===== config.mk =====
export PLATFORM = asap7
export DESIGN_NAME = ft245_bus_bridge
export DESIGN_NICKNAME = d
export VERILOG_FILES = /design/src/rtl/ft245_bus_bridge.sv
export SDC_FILE = /design/constraint.sdc
export NUM_CORES = 1
export LEC_CHECK = 0
export BUFFER_PORTS_ARGS = -buffer_cell BUFx2_ASAP7_75t_R
export CORE_MARGIN = 2.5
export CORE_UTILIZATION = 45
export CORNER = BC
export CTS_BUF_LIST = BUFx16f_ASAP7_75t_R
export DETAILED_ROUTE_END_ITERATION = 7
export GPL_TIMING_DRIVEN = 0
export PLACE_DENSITY = 0.66
export SKIP_CTS_REPAIR_TIMING = 1
export SLEW_MARGIN = 20
export SYNTH_ARGS = -nofsm -noshare
export SYNTH_HDL_FRONTEND = slang
export SYNTH_SLANG_ARGS = --single-unit

===== constraint.sdc =====
# times in ps, capacitances in fF
create_clock -name clk -period 280 [get_ports clk]
set_clock_uncertainty 10 [all_clocks]
set_input_delay 14 -clock clk [delete_from_list [all_inputs] [get_ports clk]]
set_output_delay 14 -clock clk [all_outputs]
set_load 5 [all_outputs]

===== src/rtl/ft245_bus_bridge.sv =====
// ft245_bus_bridge
//   Sequenced bridge between the 68000 bus and an FT245 USB FIFO. The CPU side
//   supplies already-decoded selects for serial in (rx), serial out (tx) and
//   serial status. The bridge times the FT245 _rd / wr strobes, waits for _txe
//   on writes (with a timeout), returns read data or status, and holds _dtack
//   low only once the access has really completed.
// Ports
//   clk, reset          system clock, synchronous active-high reset
//   _as, _ds, rw        CPU strobes (async, active low) and read/write
//   sel_rx/tx/stat      decoded region selects, stable while _as is low
//   cpu_din, cpu_dout   CPU write data in / read data out
//   cpu_doe             drive enable for cpu_dout
//   _rdf, _txe          FT245 rx-available / tx-space flags (async, active low)
//   ft_din, ft_dout     FT245 data bus in / out
//   ft_doe              drive enable for ft_dout
//   _rd, wr             FT245 read strobe (active low), write strobe (active high)
//   _dtack              access complete to the CPU, active low
//   tx_drop             sticky: a tx byte was dropped on _txe timeout
module ft245_bus_bridge #(
  parameter int RD_CYCLES   = 3,
  parameter int WR_CYCLES   = 2,
  parameter int REC_CYCLES  = 2,
  parameter int TXE_TIMEOUT = 255
) (
  input  logic       clk,
  input  logic       reset,
  input  logic       _as,
  input  logic       _ds,
  input  logic       rw,
  input  logic       sel_rx,
  input  logic       sel_tx,
  input  logic       sel_stat,
  input  logic [7:0] cpu_din,
  output logic [7:0] cpu_dout,
  output logic       cpu_doe,
  input  logic       _rdf,
  input  logic       _txe,
  input  logic [7:0] ft_din,
  output logic [7:0] ft_dout,
  output logic       ft_doe,
  output logic       _rd,
  output logic       wr,
  output logic       _dtack,
  output logic       tx_drop
);

  localparam logic [2:0] S_IDLE   = 3'd0;
  localparam logic [2:0] S_RD     = 3'd1;
  localparam logic [2:0] S_WSETUP = 3'd2;
  localparam logic [2:0] S_WPULSE = 3'd3;
  localparam logic [2:0] S_WHOLD  = 3'd4;
  localparam logic [2:0] S_ACK    = 3'd5;
  localparam logic [2:0] S_REC    = 3'd6;

  // Terminal counts: each timed state lasts exactly N cycles.
  localparam logic [7:0] RD_LAST  = 8'(RD_CYCLES - 1);
  localparam logic [7:0] WR_LAST  = 8'(WR_CYCLES - 1);
  localparam logic [7:0] REC_LAST = 8'(REC_CYCLES - 1);
  localparam logic [7:0] TO_LAST  = 8'(TXE_TIMEOUT - 1);

  logic [1:0] r_as_sync, r_ds_sync, r_rdf_sync, r_txe_sync;
  logic [2:0] r_state;
  logic [7:0] r_cnt;
  logic       r_rw;
  logic [7:0] r_cpu_dout, r_ft_dout;
  logic       r_cpu_doe, r_ft_doe, r_rd_n, r_wr, r_dtack_n, r_tx_drop;

  logic w_as_s, w_ds_s, w_rdf_s, w_txe_s;
  logic w_accept, w_drop_set, w_drop_clr;

  assign w_as_s  = r_as_sync[1];
  assign w_ds_s  = r_ds_sync[1];
  assign w_rdf_s = r_rdf_sync[1];
  assign w_txe_s = r_txe_sync[1];

  always_comb begin
    w_accept   = 1'b0;
    w_drop_set = 1'b0;
    w_drop_clr = 1'b0;
    w_accept   = (r_state == S_IDLE) && !w_as_s && !w_ds_s &&
                 (sel_rx || sel_tx || sel_stat);
    w_drop_set = (r_state == S_WSETUP) && w_txe_s && (r_cnt == TO_LAST);
    // Only a status read (stat selected alone after priority) clears the flag.
    w_drop_clr = w_accept && !sel_rx && !sel_tx && rw;
  end

  always_ff @(posedge clk) begin
    if (reset) begin
      r_as_sync  <= 2'b11;
      r_ds_sync  <= 2'b11;
      r_rdf_sync <= 2'b11;
      r_txe_sync <= 2'b11;
      r_state    <= S_IDLE;
      r_cnt      <= 8'd0;
      r_rw       <= 1'b1;
      r_cpu_dout <= 8'h00;
      r_ft_dout  <= 8'h00;
      r_cpu_doe  <= 1'b0;
      r_ft_doe   <= 1'b0;
      r_rd_n     <= 1'b1;
      r_wr       <= 1'b0;
      r_dtack_n  <= 1'b1;
      r_tx_drop  <= 1'b0;
    end else begin
      r_as_sync  <= {r_as_sync[0], _as};
      r_ds_sync  <= {r_ds_sync[0], _ds};
      r_rdf_sync <= {r_rdf_sync[0], _rdf};
      r_txe_sync <= {r_txe_sync[0], _txe};
      // Set takes precedence over clear.
      r_tx_drop  <= w_drop_set | (r_tx_drop & ~w_drop_clr);

      case (r_state)
        S_IDLE: begin
          if (w_accept) begin
            r_rw  <= rw;
            r_cnt <= 8'd0;
            if (sel_rx) begin
              if (rw && !w_rdf_s) begin
                r_state <= S_RD;
                r_rd_n  <= 1'b0;
              end else begin
                r_state   <= S_ACK;
                r_dtack_n <= 1'b0;
                r_cpu_doe <= rw;
                if (rw) r_cpu_dout <= 8'hFF;   // FIFO empty
              end
            end else if (sel_tx) begin
              if (rw) begin
                r_state    <= S_ACK;
                r_dtack_n  <= 1'b0;
                r_cpu_doe  <= 1'b1;
                r_cpu_dout <= 8'hFF;
              end else begin
                r_state   <= S_WSETUP;
                r_ft_dout <= cpu_din;
                r_ft_doe  <= 1'b1;
              end
            end else begin
              r_state   <= S_ACK;
              r_dtack_n <= 1'b0;
              r_cpu_doe <= rw;
              if (rw) r_cpu_dout <= {5'b0, r_tx_drop, ~w_txe_s, ~w_rdf_s};
            end
          end
        end
        S_RD: begin
          if (r_cnt == RD_LAST) begin
            r_rd_n     <= 1'b1;
            r_cpu_dout <= ft_din;
            r_state    <= S_ACK;
            r_dtack_n  <= 1'b0;
            r_cpu_doe  <= r_rw;
          end else begin
            r_cnt <= r_cnt + 8'd1;
          end
        end
        S_WSETUP: begin
          if (!w_txe_s) begin
            r_state <= S_WPULSE;
            r_wr    <= 1'b1;
            r_cnt   <= 8'd0;
          end else if (r_cnt == TO_LAST) begin
            r_ft_doe  <= 1'b0;
            r_state   <= S_ACK;
            r_dtack_n <= 1'b0;
            r_cpu_doe <= r_rw;
          end else begin
            r_cnt <= r_cnt + 8'd1;
          end
        end
        S_WPULSE: begin
          if (r_cnt == WR_LAST) begin
            r_wr    <= 1'b0;
            r_state <= S_WHOLD;
          end else begin
            r_cnt <= r_cnt + 8'd1;
          end
        end
        S_WHOLD: begin
          r_ft_doe  <= 1'b0;
          r_state   <= S_ACK;
          r_dtack_n <= 1'b0;
          r_cpu_doe <= r_rw;
        end
        S_ACK: begin
          // An aborted cycle already has as_s high, so this exits at once.
          if (w_as_s) begin
            r_dtack_n <= 1'b1;
            r_cpu_doe <= 1'b0;
            r_state   <= S_REC;
            r_cnt     <= 8'd0;
          end
        end
        S_REC: begin
          if (r_cnt == REC_LAST) r_state <= S_IDLE;
          else                   r_cnt   <= r_cnt + 8'd1;
        end
        default: r_state <= S_IDLE;
      endcase
    end
  end

  assign cpu_dout = r_cpu_dout;
  assign cpu_doe  = r_cpu_doe;
  assign ft_dout  = r_ft_dout;
  assign ft_doe   = r_ft_doe;
  assign _rd      = r_rd_n;
  assign wr       = r_wr;
  assign _dtack   = r_dtack_n;
  assign tx_drop  = r_tx_drop;

endmodule


===== asap7_excerpts/config.mk =====
# Excerpt of asap7/config.mk
# The design's config.mk overrides what is set with ?=.
export DONT_USE_CELLS          = *x1p*_ASAP7* *xp*_ASAP7*
export DONT_USE_CELLS          += SDF* ICG*
export PLACE_DENSITY ?= 0.60
export MIN_ROUTING_LAYER       ?= M2
export MIN_CLK_ROUTING_LAYER   ?= M4
export MAX_ROUTING_LAYER       ?= M7

===== asap7_excerpts/tech.lef =====
# Excerpt of asap7/lef/asap7_tech_1x_201209.lef
LAYER M2
  TYPE ROUTING ;
  DIRECTION HORIZONTAL ;
  WIDTH 0.018 ;
  PITCH 0.045 0.036 ;
END M2
LAYER M3
  TYPE ROUTING ;
  DIRECTION VERTICAL ;
  PITCH 0.036 ;
  WIDTH 0.018 ;
END M3
LAYER M4
  TYPE ROUTING ;
  DIRECTION HORIZONTAL ;
  PITCH 0.048 ;
  WIDTH 0.024 ;
END M4
LAYER M5
  TYPE ROUTING ;
  DIRECTION VERTICAL ;
  PITCH 0.048 ;
  WIDTH 0.024 ;
END M5
LAYER M6
  TYPE ROUTING ;
  DIRECTION HORIZONTAL ;
  PITCH 0.064 ;
  WIDTH 0.032 ;
END M6
LAYER M7
  TYPE ROUTING ;
  DIRECTION VERTICAL ;
  PITCH 0.064 ;
  WIDTH 0.032 ;
  TYPE ROUTING ;
  DIRECTION VERTICAL ;
END M7
# Excerpt of asap7/lef/asap7sc7p5t_28_R_1x_220121a.lef
SITE asap7sc7p5t
  CLASS CORE ;
  SIZE 0.054 BY 0.270 ;
END asap7sc7p5t

===== asap7_excerpts/setRC.tcl =====
# Excerpt of asap7/setRC.tcl
# Resistance in kohm and capacitance in fF, per um of wire. Final timing uses extracted values instead.
set_layer_rc -layer M2 -resistance 4.62311E-02 -capacitance 1.84542E-01
set_layer_rc -layer M3 -resistance 3.63251E-02 -capacitance 1.53955E-01
set_layer_rc -layer M4 -resistance 2.03083E-02 -capacitance 1.89434E-01
set_layer_rc -layer M5 -resistance 1.93005E-02 -capacitance 1.71593E-01
set_layer_rc -layer M6 -resistance 1.18619E-02 -capacitance 1.76146E-01
set_layer_rc -layer M7 -resistance 1.25311E-02 -capacitance 1.47030E-01
set_wire_rc -signal -resistance 3.23151E-02 -capacitance 1.73323E-01
set_wire_rc -clock -resistance 5.13971E-02 -capacitance 1.44549E-01

===== asap7_excerpts/cells.lib =====
/* Parts of the Liberty data used for synthesis and timing (excerpt, values as in the source). It
   holds, for a selection of cell families, the type with the most total area after synthesis of the
   first run. Some cells of the worst setup path after synthesis of the first run are included.
   Delay tables are given for some arcs of that path, cut to the rows and columns near its slews and
   loads. Where several tables fit an arc's edges, the slowest sets its delay; tables that set no
   delay on this path are left out. All files have the units and conditions of the first. Other
   cells, attributes and tables are omitted. */
/* asap7/lib/NLDM/asap7sc7p5t_AO_RVT_FF_nldm_211120.lib.gz */
library (asap7sc7p5t_AO_RVT_FF_nldm_211120) {
  delay_model : table_lookup;
  capacitive_load_unit (1,ff);
  leakage_power_unit : "1pW";
  time_unit : "1ps";
  voltage_unit : "1V";
  nom_temperature : 0;
  nom_voltage : 0.77;
  operating_conditions (PVT_0P77V_0C) {
    process : 1;
    temperature : 0;
    voltage : 0.77;
  }
  lu_table_template (delay_template_7x7_x1) {
    variable_1 : input_net_transition;
    variable_2 : total_output_net_capacitance;
  }
  cell (AO32x1_ASAP7_75t_R) {
    area : 0.11664;
    pin (Y) {
      direction : output;
      function : "(A1 * A2 * A3) + (B1 * B2)";
      timing () {
        related_pin : "A3";
        timing_sense : positive_unate;
        timing_type : combinational;
        when : "(A1 * A2 * !B1 * !B2)";
        cell_rise (delay_template_7x7_x1) {
          index_1 ("5, 10");
          index_2 ("0.72, 1.44, 2.88");
          values ( \
            "17.1115, 19.6371, 23.9981", \
            "17.8374, 20.3667, 24.7343" \
          );
        }
      }
    }
    pin (A1) {
      direction : input;
      capacitance : 0.555933;
    }
    pin (A2) {
      direction : input;
      capacitance : 0.469737;
    }
    pin (A3) {
      direction : input;
      capacitance : 0.517448;
    }
    pin (B1) {
      direction : input;
      capacitance : 0.485909;
    }
    pin (B2) {
      direction : input;
      capacitance : 0.443089;
    }
  }
}
/* asap7/lib/NLDM/asap7sc7p5t_INVBUF_RVT_FF_nldm_220122.lib.gz */
library (asap7sc7p5t_INVBUF_RVT_FF_nldm_211120) {
  lu_table_template (delay_template_7x7_x1) {
    variable_1 : input_net_transition;
    variable_2 : total_output_net_capacitance;
  }
  cell (BUFx6f_ASAP7_75t_R) {
    area : 0.1458;
    pin (Y) {
      direction : output;
      function : "A";
      timing () {
        related_pin : "A";
        timing_sense : positive_unate;
        timing_type : combinational;
        cell_fall (delay_template_7x7_x1) {
          index_1 ("10, 20");
          index_2 ("5.76, 11.52");
          values ( \
            "14.9841, 17.745", \
            "18.0847, 20.795" \
          );
        }
      }
    }
    pin (A) {
      direction : input;
      capacitance : 1.33316;
    }
  }
  cell (INVx1_ASAP7_75t_R) {
    area : 0.04374;
    leakage_power () {
      value : 32.6162;
    }
    pin (Y) {
      direction : output;
      function : "!A";
    }
    pin (A) {
      direction : input;
      capacitance : 0.683716;
    }
  }
}
/* asap7/lib/NLDM/asap7sc7p5t_OA_RVT_FF_nldm_211120.lib.gz */
library (asap7sc7p5t_OA_RVT_FF_nldm_211120) {
  lu_table_template (delay_template_7x7_x1) {
    variable_1 : input_net_transition;
    variable_2 : total_output_net_capacitance;
  }
  cell (OA211x2_ASAP7_75t_R) {
    area : 0.11664;
    leakage_power () {
      value : 109.87;
    }
    pin (Y) {
      direction : output;
      function : "(A1 * B * C) + (A2 * B * C)";
      timing () {
        related_pin : "C";
        timing_sense : positive_unate;
        timing_type : combinational;
        when : "(A1 * A2 * B)";
        cell_fall (delay_template_7x7_x1) {
          index_1 ("5, 10");
          index_2 ("1.44, 2.88, 5.76");
          values ( \
            "27.1437, 30.0481, 34.6625", \
            "28.6706, 31.5883, 36.2155" \
          );
        }
      }
    }
    pin (A1) {
      direction : input;
      capacitance : 0.541166;
    }
    pin (A2) {
      direction : input;
      capacitance : 0.570419;
    }
    pin (B) {
      direction : input;
      capacitance : 0.437017;
    }
    pin (C) {
      direction : input;
      capacitance : 0.447261;
    }
  }
}
/* asap7/lib/NLDM/asap7sc7p5t_SIMPLE_RVT_FF_nldm_211120.lib.gz */
library (asap7sc7p5t_SIMPLE_RVT_FF_nldm_250407) {
  lu_table_template (delay_template_7x7) {
    variable_1 : input_net_transition;
    variable_2 : total_output_net_capacitance;
  }
  cell (NAND2x1_ASAP7_75t_R) {
    area : 0.08748;
    cell_leakage_power : 73.0228;
    leakage_power () {
      value : 73.0228;
    }
    pin (Y) {
      direction : output;
      function : "(!A) + (!B)";
      timing () {
        related_pin : "A";
        timing_sense : negative_unate;
        timing_type : combinational;
        cell_rise (delay_template_7x7) {
          index_1 ("10, 20");
          index_2 ("0.72, 1.44, 2.88");
          values ( \
            "9.39398, 11.4082, 15.3268", \
            "12.2943, 14.6909, 18.764" \
          );
        }
      }
    }
    pin (A) {
      direction : input;
      capacitance : 1.07898;
    }
    pin (B) {
      direction : input;
      capacitance : 1.08055;
    }
  }
  cell (OR4x1_ASAP7_75t_R) {
    area : 0.10206;
    pin (Y) {
      direction : output;
      function : "(A) + (B) + (C) + (D)";
      timing () {
        related_pin : "C";
        timing_sense : positive_unate;
        timing_type : combinational;
        cell_fall (delay_template_7x7) {
          index_1 ("20, 40, 80");
          index_2 ("0.72, 1.44");
          values ( \
            "27.6714, 30.5369", \
            "30.6466, 33.6204", \
            "35.292, 38.3431" \
          );
        }
      }
    }
    pin (A) {
      direction : input;
      capacitance : 0.65693;
    }
    pin (B) {
      direction : input;
      capacitance : 0.613645;
    }
    pin (C) {
      direction : input;
      capacitance : 0.612334;
    }
    pin (D) {
      direction : input;
      capacitance : 0.630443;
    }
  }
}
/* asap7/lib/NLDM/asap7sc7p5t_SEQ_RVT_FF_nldm_220123.lib */
library (asap7sc7p5t_SEQ_RVT_FF_nldm_220123) {
  lu_table_template (delay_template_7x7) {
    variable_1 : input_net_transition;
    variable_2 : total_output_net_capacitance;
  }
  cell (DFFHQNx1_ASAP7_75t_R) {
    area : 0.2916;
    leakage_power () {
      value : 150.698;
    }
    pin (QN) {
      direction : output;
      function : "IQN";
      timing () {
        related_pin : "CLK";
        timing_sense : non_unate;
        timing_type : rising_edge;
        cell_fall (delay_template_7x7) {
          index_1 ("5, 10");
          index_2 ("2.88, 5.76, 11.52");
          values ( \
            "41.5655, 50.4255, 65.2031", \
            "43.095, 51.954, 66.7169" \
          );
        }
      }
    }
    pin (CLK) {
      direction : input;
      capacitance : 0.52201;
    }
    pin (D) {
      direction : input;
      capacitance : 0.62135;
    }
    ff (IQN,IQNN) {
      clocked_on : "CLK";
      next_state : "!D";
    }
  }
}

Cells and area after synthesis of the first run, for the excerpt's cell types
{"lib_cell": "DFFHQNx1", "n": 42, "total_area_um2": 12.247}
{"lib_cell": "OA211x2", "n": 33, "total_area_um2": 3.849}
{"lib_cell": "NAND2x1", "n": 31, "total_area_um2": 2.712}
{"lib_cell": "INVx1", "n": 43, "total_area_um2": 1.881}
{"lib_cell": "AO32x1", "n": 6, "total_area_um2": 0.700}
{"lib_cell": "OR4x1", "n": 3, "total_area_um2": 0.306}
{"lib_cell": "BUFx6f", "n": 1, "total_area_um2": 0.146}
{"lib_cell": "other types (20)", "n": 117, "total_area_um2": 11.095}
{"lib_cell": "all cells", "n": 276, "total_area_um2": 32.936}

Slew, load and delay along the worst setup path after synthesis of the first run
No wires, ideal clock.
{"block": "synth_launch", "path_kind": "register to register", "launch_clk_at_ps": 0.0}
{"lib_cell": "DFFHQNx1", "pins": "CLK to QN", "edge_in_out": "rise to fall", "input_transition_ps": 0.0, "fanout": 5, "load_cap_fF": 3.66, "cell_delay_ps": 42.4}
{"lib_cell": "OR4x1", "pins": "C to Y", "edge_in_out": "fall to fall", "input_transition_ps": 28.4, "fanout": 1, "load_cap_fF": 0.56, "cell_delay_ps": 28.3}
{"lib_cell": "OR5x1", "pins": "E to Y", "edge_in_out": "fall to fall", "input_transition_ps": 9.3, "fanout": 3, "load_cap_fF": 2.20, "cell_delay_ps": 38.1}
{"lib_cell": "OA211x2", "pins": "A1 to Y", "edge_in_out": "fall to fall", "input_transition_ps": 19.3, "fanout": 1, "load_cap_fF": 0.44, "cell_delay_ps": 23.5}
{"lib_cell": "OA211x2", "pins": "C to Y", "edge_in_out": "fall to fall", "input_transition_ps": 8.7, "fanout": 2, "load_cap_fF": 1.88, "cell_delay_ps": 29.2}
{"lib_cell": "BUFx6f", "pins": "A to Y", "edge_in_out": "fall to fall", "input_transition_ps": 12.4, "fanout": 10, "load_cap_fF": 11.39, "cell_delay_ps": 18.4}
{"lib_cell": "NAND2x1", "pins": "A to Y", "edge_in_out": "fall to rise", "input_transition_ps": 13.1, "fanout": 1, "load_cap_fF": 0.52, "cell_delay_ps": 9.7}
{"lib_cell": "AO32x1", "pins": "A3 to Y", "edge_in_out": "rise to rise", "input_transition_ps": 10.0, "fanout": 1, "load_cap_fF": 0.62, "cell_delay_ps": 17.5}
{"block": "synth_capture", "arrival_time_ps": 207.1, "t_required_ps": 254.6, "slack_ps": 47.6}

==> implementation parameters, run 1 <==
Parameter                              Value

Finish
  Fraction of layout cells with a size suffix above 1    0.427
  Count of fill cells added during filler insertion    352
  Area added between synthesis and finish    26.3%
  Count of non-filler cells in the finished layout    411
  Final Cell Area    41.6 um^2
  Number of nets in the final layout    376
  Antenna cell count    0

Routing
  Wirelength per Cell    1.81 um
  Total length of routed wires    745 um
  DRC violations left    0
  Via Count    2621
  Initial drt markers    39
  First-pass DRT Iterations    2
  Routed vias/inst    6.38
  Post-route antenna net violation count    0

Power and ir drop
  Logic pwr share    0.474
  Net switching power figure    between 0.3 and 0.4 mW
  Clock Power Share    0.264
  Internal cell power    0.709 mW
  Power per cell area    roughly 27000 nW/um^2
  Switching share of total power    0.361
  Total power    1.11 mW
  Sequential power share    0.263
  Leakage Power    26.8 nW
  Worst ir drop on vdd    ~0.0093 V

Floorplanning
  Total die area    184 um^2
  Horizontal die dimension    ~14 um
  Row Count    30
  Core Region    68.7 um^2
  DIE HEIGHT    13.6 um
  Initial Utilization    0.480
  I/O pin total    48

Global routing
  Overflow after GRT    0
  Global routing's busiest layer    M2
  Global-route wire length before repair    1140 um
  GR Util M3    0.0853
  M2 demand-to-capacity share in global routing    0.109
  Pin count of the biggest net entering global routing    14
  Number of global-route vias before repair    2319
  Global router's overall resource usage    0.0477
  GR M4 Demand/Resource    0.0197

Place
  Number of cells in the design after placement    around 380
  Post-detailed-placement half-perimeter wirelength    ~570 um
  DP Area    38.0 um^2
  Routability cong.    about 0.52
  Port Buffer Count    46
  Worst Setup Slack post-DPL    36.0 ps

Synth
  Cells taking the most area after synthesis    DFFHQNx1_ASAP7_75t_R, OA211x2_ASAP7_75t_R, NAND2x1_ASAP7_75t_R
  Post-Synthesis Net Count    302
  Instance count of the mapped netlist    276
  Seq/Total Area, Yosys    0.372
  Area leader, netlist    DFFHQNx1_ASAP7_75t_R
  Distinct cell type count after synthesis    27
  Yosys top cell area share    0.372
  Synth warnings    1
  Post-synthesis register bit count    42
  Post-synthesis cell area    32.9 um^2
  Mean area per synthesized cell    around 0.12 um^2

Worst hold path
  Cells on Worst Hold Path    3
  Origin of the worst min-delay path    reset
  Worst Hold Path EP    r_state[0]
  Worst hold path type    in -> reg

Outcome
  Result of the run    completed

STA
  Period Utilization, post-route    0.874
  Sum of negative setup slack    0 ps
  RSZ-0062 raised after global routing    no
  Worst rel slew slack    0.805
  Slew of the pin with the lowest slew margin    between 60 and 70 ps
  Peak Freq    4.09 GHz
  Number of max-slew violations in the final report    0
  Post-route minimum period    245 ps
  Smallest setup slack after layout    35.3 ps
  Final number of setup-violating endpoints    0
  Number of hold violations in the final report    0

Run
  Max cap viols    0

Setup path
  Arrival time at the worst endpoint    256 ps
  Buffers plus inverters on the worst setup path    1
  CP startpoint    r_cnt[3]
  Endpoint of the lowest-slack register-to-register path    cpu_dout[7]
  Critical path start-end classification    reg -> reg
  Startpoint of the worst-slack reg-to-reg timing path    r_cnt[3]
  Cells traversed along the worst timing path    AND4x1 > AND5x1 > AND2x2 > OAI22x1 > BUFx2 > NAND2x1 > OA211x2
  Max incr delay on CP    48 ps
  Worst Path Required    292 ps
  Worst reg-to-reg setup slack    35 ps
  Critical Path End Type    flip-flop
  Number of cells on the worst reg-to-reg path    7
  Largest delay share family, worst path    simple AND/OR/NAND/NOR gates
  Startpoint type of the worst setup path    flip-flop
  Crit Path Max Fanout    10
  Cell depth of the worst setup path    7
  Slowest cell on crit path    DFFHQNx1_ASAP7_75t_R

Clock tree
  CTS buffer count    5
  Clock Pin Slew Worst Setup and Hold Paths    9 ps
  Clock Root Buffer    BUFx16f_ASAP7_75t_R
  Number of buffers between clock root and the deepest sink    2
  TritonCTS clock tree    built
  Source-to-sink clock delay at the later pin of the worst-skew pair    around 32 ps
  # H-tree levels    2
  Number of sinks handled by clock tree synthesis    42
## cells by family (layout without fill, tap and decap cells)
group | Yosys count | after routing | synth area share
AND/OR/NAND/NOR | 93 | 93 | 0.256
AO/OA/AOI/OAI | 80 | 80 | 0.268
buffers and inverters | 59 | 134 | 0.0947
flip-flops | 42 | 42 | 0.372
XOR/XNOR | 2 | 2 | 0.00974
## synthesized netlist by cell type
library cell           n
OAI21x1_ASAP7_75t_R    6
AO221x1_ASAP7_75t_R    1
OA22x2_ASAP7_75t_R     1
AND5x1_ASAP7_75t_R     4
AND3x1_ASAP7_75t_R    13
AO32x1_ASAP7_75t_R     6
OR2x2_ASAP7_75t_R      5
OR5x1_ASAP7_75t_R      1
OR3x1_ASAP7_75t_R     14
BUFx6f_ASAP7_75t_R     1
OA211x2_ASAP7_75t_R   33
INVx1_ASAP7_75t_R     43
NAND3x1_ASAP7_75t_R    1
NOR2x1_ASAP7_75t_R     9
AOI211x1_ASAP7_75t_R   1
AOI21x1_ASAP7_75t_R    4
AO21x1_ASAP7_75t_R    18
OR4x1_ASAP7_75t_R      3
AND4x1_ASAP7_75t_R     2
XOR2x2_ASAP7_75t_R     1
NAND2x1_ASAP7_75t_R   31
DFFHQNx1_ASAP7_75t_R  42
BUFx2_ASAP7_75t_R     15
AND2x2_ASAP7_75t_R    10
OAI22x1_ASAP7_75t_R    1
OA21x2_ASAP7_75t_R     9
XNOR2x2_ASAP7_75t_R    1
## per-stage QoR
stage / util / hold WS [ps]
floorplan: - / 8.55
global placement: 0.554 / 20.1
detailed placement: 0.554 / 20.2
CTS: 0.584 / -15.0
global route: 0.606 / 2.49
finish: 0.606 / 1.48
## worst max path at each step
stage / slack (ps) / to
2_1_floorplan: 48 / r_cnt[3]
3_3_place_gp: 35 / cpu_dout[7]
3_5_place_dp: 36 / r_cnt[3]
4_1_cts: 38 / cpu_dout[7]
5_1_grt: 29 / cpu_dout[7]
6_report: 35 / cpu_dout[7]
## power groups by stage
| stage | clock network (mW) | registers, mW | logic (mW) |
|---|---|---|---|
| 2_1_floorplan | 0 | 0.295 | 0.456 |
| 3_3_place_gp | 0 | 0.297 | 0.515 |
| 3_5_place_dp | 0 | 0.297 | 0.516 |
| 4_1_cts | 0.295 | 0.291 | 0.518 |
| 5_1_grt | 0.302 | 0.292 | 0.549 |
| 6_report | 0.292 | 0.291 | 0.525 |
## tightest hold or removal path, delay by kind of cell
| kind | cells | cell delay (ps) |
|---|---|---|
| AOI/OAI and AO/OA | 1 | 9 |
| buffers and inverters | 2 | 30 |
## state kept, by name (all words and copies together) (netlist names)
register	flops
r_state	3
r_rw	1
_rd	1
_dtack	1
cpu_dout	8
ft_doe	1
wr	1
tx_drop	1
r_txe_sync	2
r_rdf_sync	2
cpu_doe	1
r_as_sync	2
ft_dout	8
r_cnt	8
r_ds_sync	2
## area by class of cell
cell class	instances	area (um^2)	share of cell area
Buffer	16	1.24	0.0298
Clock buffer	6	1.92	0.0463
Clock inverter	2	0.117	0.00280
Inverter	43	1.88	0.0452
Multi-Input combinational cell	175	17.6	0.422
Sequential cell	42	12.2	0.294
Tap cell	60	1.75	0.0420
Timing Repair Buffer	67	4.88	0.117
## metal layers
metal  up-vias  routed length, um
M5           0                 34
M2        1363                313
M7           -                  0
M3         134                329
M1        1099                  -
M6           0                  0
M4          25                 68
## cells in the final DEF (no fill, tap or decap), types with 2 or more instances in the layout
cell                  instances
AND2x2_ASAP7_75t_R           10
AND3x1_ASAP7_75t_R           13
AOI21x1_ASAP7_75t_R           4
AO32x1_ASAP7_75t_R            6
OR2x2_ASAP7_75t_R             5
OR4x1_ASAP7_75t_R             3
AO21x1_ASAP7_75t_R           18
OR3x1_ASAP7_75t_R            14
BUFx16f_ASAP7_75t_R           6
OA21x2_ASAP7_75t_R            9
INVx1_ASAP7_75t_R            44
NAND2x1_ASAP7_75t_R          31
DFFHQNx1_ASAP7_75t_R         42
BUFx2_ASAP7_75t_R            82
OA211x2_ASAP7_75t_R          33
AND4x1_ASAP7_75t_R            2
OAI21x1_ASAP7_75t_R           6
NOR2x1_ASAP7_75t_R            9
AND5x1_ASAP7_75t_R            4
Note: power is estimated with default switching activity, not from simulation.
==> inputs of run 2 (changes only) <==
- PLACE_DENSITY: 0.66 -> 0.7
- TNS_END_PERCENT: unset -> 100
==> run 2 against run 1 <==
  * Utilization decreased by 0.87 points
  * Cell area is 1.4% lower
  * Flip-flop and latch count unchanged
  * Non-clock buffer count down 4
  * First-iteration DRC count is 21% higher
  * Wire length shrank 0.81%
  * Clock power shrank 13%
  * Worst hold slack improved by 1.9 ps
==> implementation parameters, run 2 (synthesis gave the netlist of run 1 again) <==
Parameter                              Value

Outcome
  Result of the run    completed

Power and ir drop
  Net switching power figure    0.395 mW (-1.3%)
  Clock Power Share    0.239 (-0.025)
  Sequential power share    0.272 (+0.009)
  Total power    1.07 mW (-3.4%)
  Switching share of total power    0.368 (+0.00787)
  Leakage Power    26.2 nW (-2.1%)
  Power per cell area    26100 nW/um^2 (-2.0%)
  Worst ir drop on vdd    0.00965 V (+3.9%)
  Internal cell power    0.676 mW (-4.6%)
  Logic pwr share    0.489 (+0.015)

STA
  Worst rel slew slack    0.814 (+0.00950)
  RSZ-0062 raised after global routing    no
  Sum of negative setup slack    0 ps (unchanged)
  Period Utilization, post-route    0.871 (-0.00295)
  Post-route minimum period    244 ps (-0.825 ps)
  Slew of the pin with the lowest slew margin    59.5 ps (-3.04 ps)
  Final number of setup-violating endpoints    0 (unchanged)
  Peak Freq    4.10 GHz (+0.34%)
  Number of hold violations in the final report    0 (unchanged)
  Number of max-slew violations in the final report    0 (unchanged)

Setup path
  Startpoint type of the worst setup path    flip-flop
  Crit Path Max Fanout    10 (unchanged)
  Worst Path Required    298 ps (+7 ps)
  Buffers plus inverters on the worst setup path    1 (unchanged)
  Arrival time at the worst endpoint    262 ps (+6 ps)
  Max incr delay on CP    47 ps (about the same)
  Worst path most repeated cell    OA211x2_ASAP7_75t_R
  Critical Path End Type    flip-flop
  Critical path start-end classification    reg -> reg
  Cells traversed along the worst timing path    OR4x1 > OR5x1 > OA211x2 > OA211x2 > BUFx6f > AND5x1 > OA21x2
  Largest delay share family, worst path    simple AND/OR/NAND/NOR gates
  Slowest cell on crit path    DFFHQNx1_ASAP7_75t_R

Place
  Routability cong.    0.523 (-0.13%)
  Port Buffer Count    46 (unchanged)
  Post-detailed-placement half-perimeter wirelength    566 um (-0.84%)

Routing
  M2 WL    302 um (-3.5%)
  Post-route antenna net violation count    0 (unchanged)
  DRC violations left    0 (unchanged)
  Initial drt markers    47 (+21%)
  Detailed-routed wire length on M3    336 um (+2.1%)
  First-pass DRT Iterations    3 (+1)
  Routed vias/inst    6.47 (+1.4%)
  Total length of routed wires    739 um (-0.81%)
  Via Count    2626 (+0.19%)
  Wirelength per Cell    1.82 um (+0.42%)
  Wire length on M4    72 um (+5.9%)

Global routing
  Pin count of the biggest net entering global routing    13 (-1)
  Global router's overall resource usage    0.0482 (+0.000590)
  Overflow after GRT    0 (unchanged)
  Global-route wire length before repair    1150 um (+1.2%)
  Number of global-route vias before repair    2343 (+1.0%)

Finish
  Layout Utilization    0.597 (-0.00870)
  Antenna cell count    0 (unchanged)
  Area added between synthesis and finish    24.5%
  Leading cell type in the layout, fill and taps excluded    BUFx2_ASAP7_75t_R
  Fraction of layout cells with a size suffix above 1    0.422 (-0.00539)
  Count of fill cells added during filler insertion    379 (+7.7%)
  Leading cell types in the layout, fill and taps excluded    BUFx2_ASAP7_75t_R, INVx1_ASAP7_75t_R, DFFHQNx1_ASAP7_75t_R
  Number of nets in the final layout    372 (-1.1%)

Clock tree
  Source-to-sink clock delay at the later pin of the worst-skew pair    32 ps (about the same)
  TritonCTS clock tree    built
  # H-tree levels    2 (unchanged)
  CTS buffer count    5 (unchanged)
  Number of buffers between clock root and the deepest sink    2 (unchanged)
  Number of sinks handled by clock tree synthesis    42 (unchanged)
  Clock Pin Slew Worst Setup and Hold Paths    9 ps (about the same)
  Clock Root Buffer    BUFx16f_ASAP7_75t_R

Floorplanning
  Row Count    30 (unchanged)
  Core Region    68.7 um^2 (unchanged)
  Initial Utilization    0.480 (unchanged)
  DIE HEIGHT    13.6 um (unchanged)
  I/O pin total    48 (unchanged)
  Total die area    184 um^2 (unchanged)
  Horizontal die dimension    13.6 um (unchanged)

Worst hold path
  Worst hold path type    in -> reg

Run
  Max cap viols    0 (unchanged)
[run 2: cell types whose count changed in the layout (fill, tap and decap cells not counted), sizes merged]
cell and delta:
BUF -5
[run 2: power groups by stage]
stage / sequential, mW / combinational [mW] / clock (mW)
after floorplan: 0.295 / 0.456 / 0
after global placement: 0.297 / 0.515 / 0
after detailed placement: 0.297 / 0.517 / 0
after CTS: 0.292 / 0.518 / 0.259
after global routing: 0.293 / 0.547 / 0.265
final: 0.291 / 0.524 / 0.255
[run 2: per-layer routing]
metal  track usage  part of all wire
M7               0                 0
M6               0                 0
M5          0.0169             0.037
M4          0.0182             0.097
M3          0.0891              0.45
M2           0.111              0.41
[run 2: area by class of cell]
| class | instances | area (um^2) | area share |
|---|---|---|---|
| clock inverters | 2 | 0.131 | 0.00320 |
| clock buffers | 5 | 1.60 | 0.0391 |
| repair buffers | 63 | 4.59 | 0.112 |
| flip-flops and latches | 42 | 12.2 | 0.299 |
| inverters | 43 | 1.88 | 0.0459 |
| multi-input cells | 175 | 17.6 | 0.428 |
| plain buffers | 16 | 1.24 | 0.0302 |
| well taps | 60 | 1.75 | 0.0427 |
[run 2: path summary, 6_finish.rpt]
| kind | startpoint | end | slack [ps] | depth (start not counted) |
|---|---|---|---|---|
| hold / removal | reset | r_state[0] | 3 | 3 |
| setup reg to reg | r_cnt[4] | r_cnt[5] | 36 | 7 |
| setup / recovery | r_cnt[4] | r_cnt[5] | 36 | 7 |
| hold reg to reg | r_rdf_sync[0] | r_rdf_sync[1] | 21 | 1 |
[run 2: worst reg2reg max path: cells and delay by family (launching register included)]
| family | cells | stage delay, ps |
|---|---|---|
| compound gates | 3 | 72 |
| buf+inv | 1 | 19 |
| flops | 1 | 47 |
| simple gates | 3 | 92 |
[run 2: stage by stage]
step           cells  hold WS, ps  instance area [um^2]  setup slack [ps]
6_report         406         3.36                  41.0              36.1
5_1_grt          406         5.21                  41.0              32.2
4_1_cts          389        -14.9                  39.8              38.5
3_5_place_dp     382         20.3                  38.0              36.9
3_3_place_gp     382         20.1                  38.0              37.5
2_1_floorplan    276         8.55                  32.9              47.6
==> inputs of run 3 (changes only) <==
- PLACE_DENSITY: 0.7 -> 0.79
- REMOVE_ABC_BUFFERS: unset -> 1
==> run 3 against run 2 <==
  * Maximum frequency is 11% lower
  * Wire length is 5.3% lower
  * Utilization is 1.2 points lower
  * Count of clock-buffer cells in the layout is 1 higher
  * Via count stayed put
  * Global-route usage is 0.36 points lower
  * Worst hold slack better by 0.58 ps
  * Register-to-register slack worse by 31 ps
  * Non-clock buffer count is 15 lower
  * Setup slack worse by 31 ps
  * Largest power group unchanged
==> implementation parameters, run 3 (synthesis gave the netlist of run 1 again) <==
Parameter                              Value

Setup path
  Critical Path End Type    flip-flop
  Startpoint type of the worst setup path    flip-flop
  Arrival time at the worst endpoint    293 ps (+31 ps)
  Crit Path Max Fanout    14 (+4)
  Number of cells on the worst reg-to-reg path    6 (-1)
  CP startpoint    r_state[2]
  Worst Path Required    298 ps (about the same)
  Startpoint of the worst-slack reg-to-reg timing path    r_state[2]
  Worst reg-to-reg setup slack    5 ps (-31 ps)
  Critical path start-end classification    reg -> reg
  Endpoint of the lowest-slack register-to-register path    r_cnt[1]

Clock tree
  TritonCTS clock tree    built
  Clock Root Buffer    BUFx16f_ASAP7_75t_R
  # H-tree levels    2 (unchanged)
  CTS buffer count    5 (unchanged)
  Number of buffers between clock root and the deepest sink    2 (unchanged)
  Clock Pin Slew Worst Setup and Hold Paths    10 ps (about the same)
  Source-to-sink clock delay at the later pin of the worst-skew pair    33 ps (about the same)
  Number of sinks handled by clock tree synthesis    42 (unchanged)

STA
  Smallest setup slack after layout    4.81 ps (-31.3 ps)
  Worst rel slew slack    0.409 (-0.405)
  Number of hold violations in the final report    0 (unchanged)
  Period Utilization, post-route    0.983 (+0.112)
  Slew of the pin with the lowest slew margin    189 ps (+130 ps)
  RSZ-0062 raised after global routing    no
  Sum of negative setup slack    0 ps (unchanged)
  Peak Freq    3.63 GHz (-11%)
  Hold WS    3.94 ps (+0.583 ps)
  Number of max-slew violations in the final report    0 (unchanged)
  Post-route minimum period    275 ps (+31.3 ps)
  Final number of setup-violating endpoints    0 (unchanged)

Place
  Post-detailed-placement half-perimeter wirelength    519 um (-8.3%)
  Port Buffer Count    47 (+2.2%)
  Worst Setup Slack post-DPL    -2.14 ps (-39.1 ps)
  DP Area    36.9 um^2 (-3.1%)
  Routability cong.    0.550 (+5.0%)

Power and ir drop
  Power per cell area    26700 nW/um^2 (+2.4%)
  Worst ir drop on vdd    0.00821 V (-15%)
  Leakage Power    25.6 nW (-2.4%)

Worst hold path
  Cells on Worst Hold Path    3 (unchanged)
  Worst hold path type    in -> reg
  Worst Hold Path EP    ft_dout[0]
  Origin of the worst min-delay path    cpu_din[0]

Global routing
  Pin count of the biggest net entering global routing    40 (+27)
  Overflow after GRT    0 (unchanged)
  Number of global-route vias before repair    2335 (-0.34%)
  Global router's overall resource usage    0.0447 (-0.00358)
  Global-route wire length before repair    1080 um (-6.7%)

Finish
  Leading cell types in the layout, fill and taps excluded    BUFx2_ASAP7_75t_R, INVx1_ASAP7_75t_R, DFFHQNx1_ASAP7_75t_R
  Final Cell Area    40.2 um^2 (-2.0%)
  Layout Utilization    0.585 (-0.0121)
  Leading cell type in the layout, fill and taps excluded    BUFx2_ASAP7_75t_R
  Fraction of layout cells with a size suffix above 1    0.401 (-0.0214)
  Count of fill cells added during filler insertion    364 (-4.0%)
  Area added between synthesis and finish    22.0%
  Antenna cell count    0 (unchanged)
  Number of nets in the final layout    357 (-4.0%)

Routing
  Initial drt markers    101 (+110%)
  DRC violations left    0 (unchanged)
  First-pass DRT Iterations    4 (+1)
  Total length of routed wires    700 um (-5.3%)
  Wirelength per Cell    1.79 um (-1.9%)
  Routed vias/inst    6.70 (+3.6%)
  Post-route antenna net violation count    0 (unchanged)
  Via Count    2626 (unchanged)

Floorplanning
  Total die area    184 um^2 (unchanged)
  Row Count    30 (unchanged)
  Core Region    68.7 um^2 (unchanged)
  Initial Utilization    0.480 (unchanged)
  I/O pin total    48 (unchanged)
  DIE HEIGHT    13.6 um (unchanged)
  Horizontal die dimension    13.6 um (unchanged)

Outcome
  Result of the run    completed

Run
  Max cap viols    0 (unchanged)
-- run 3: cell types whose count changed in the layout (fill, tap and decap cells not counted) --
cell,before,now
BUFx16f_ASAP7_75t_R,5,6
INVx2_ASAP7_75t_R,1,0
BUFx6f_ASAP7_75t_R,1,0
BUFx2_ASAP7_75t_R,78,64
INVx1_ASAP7_75t_R,43,44
DFFHQNx1_ASAP7_75t_R,42,40
DFFHQNx2_ASAP7_75t_R,0,2
-- run 3: how the worst max path moves through the flow --
| stage | to | slack (ps) | cells after the start |
|---|---|---|---|
| 2_1_floorplan | r_cnt[1] | 19 | 6 |
| 3_3_place_gp | r_cnt[7] | -2 | 6 |
| 3_5_place_dp | r_cnt[6] | -2 | 6 |
| 4_1_cts | r_cnt[7] | 0.3 | 6 |
| 5_1_grt | r_cnt[7] | 3 | 6 |
| 6_report | r_cnt[1] | 5 | 6 |
-- run 3: where the power goes --
| group | total (mW) | switching, mW | internal, mW |
|---|---|---|---|
| combinational | 0.465 | 0.247 | 0.218 |
| clock | 0.293 | 0.0960 | 0.197 |
| sequential | 0.316 | 0.0463 | 0.270 |
| total | 1.07 | 0.390 | 0.685 |
-- run 3: cell type report --
cell class	instances	area, um^2	area share
multi-input combinational	175	17.6	0.437
timing repair buffer	64	4.67	0.116
tap	60	1.75	0.0435
inverter	43	1.88	0.0468
clock inverter	2	0.117	0.00290
clock buffer	6	1.92	0.0479
sequential	42	12.3	0.306
-- run 3: metal layers --
metal,wire length [um],global-route usage
M2,252,0.0913
M3,338,0.0878
M4,59,0.0162
M5,49,0.0221
M6,0,0
M7,0,0
-- run 3: critical path, cell delays in order (launching register included) --
cell,delay (ps)
DFFHQNx1_ASAP7_75t_R,71
INVx1_ASAP7_75t_R,27
OR4x1_ASAP7_75t_R,33
OA211x2_ASAP7_75t_R,24
OA211x2_ASAP7_75t_R,45
AND2x2_ASAP7_75t_R,30
AO32x1_ASAP7_75t_R,24
-- run 3: per-stage QoR --
step	std cells	total power, mW
floorplan	260	0.717
global placement	367	0.776
detailed placement	367	0.779
CTS	375	1.07
global route	392	1.10
finish	392	1.07
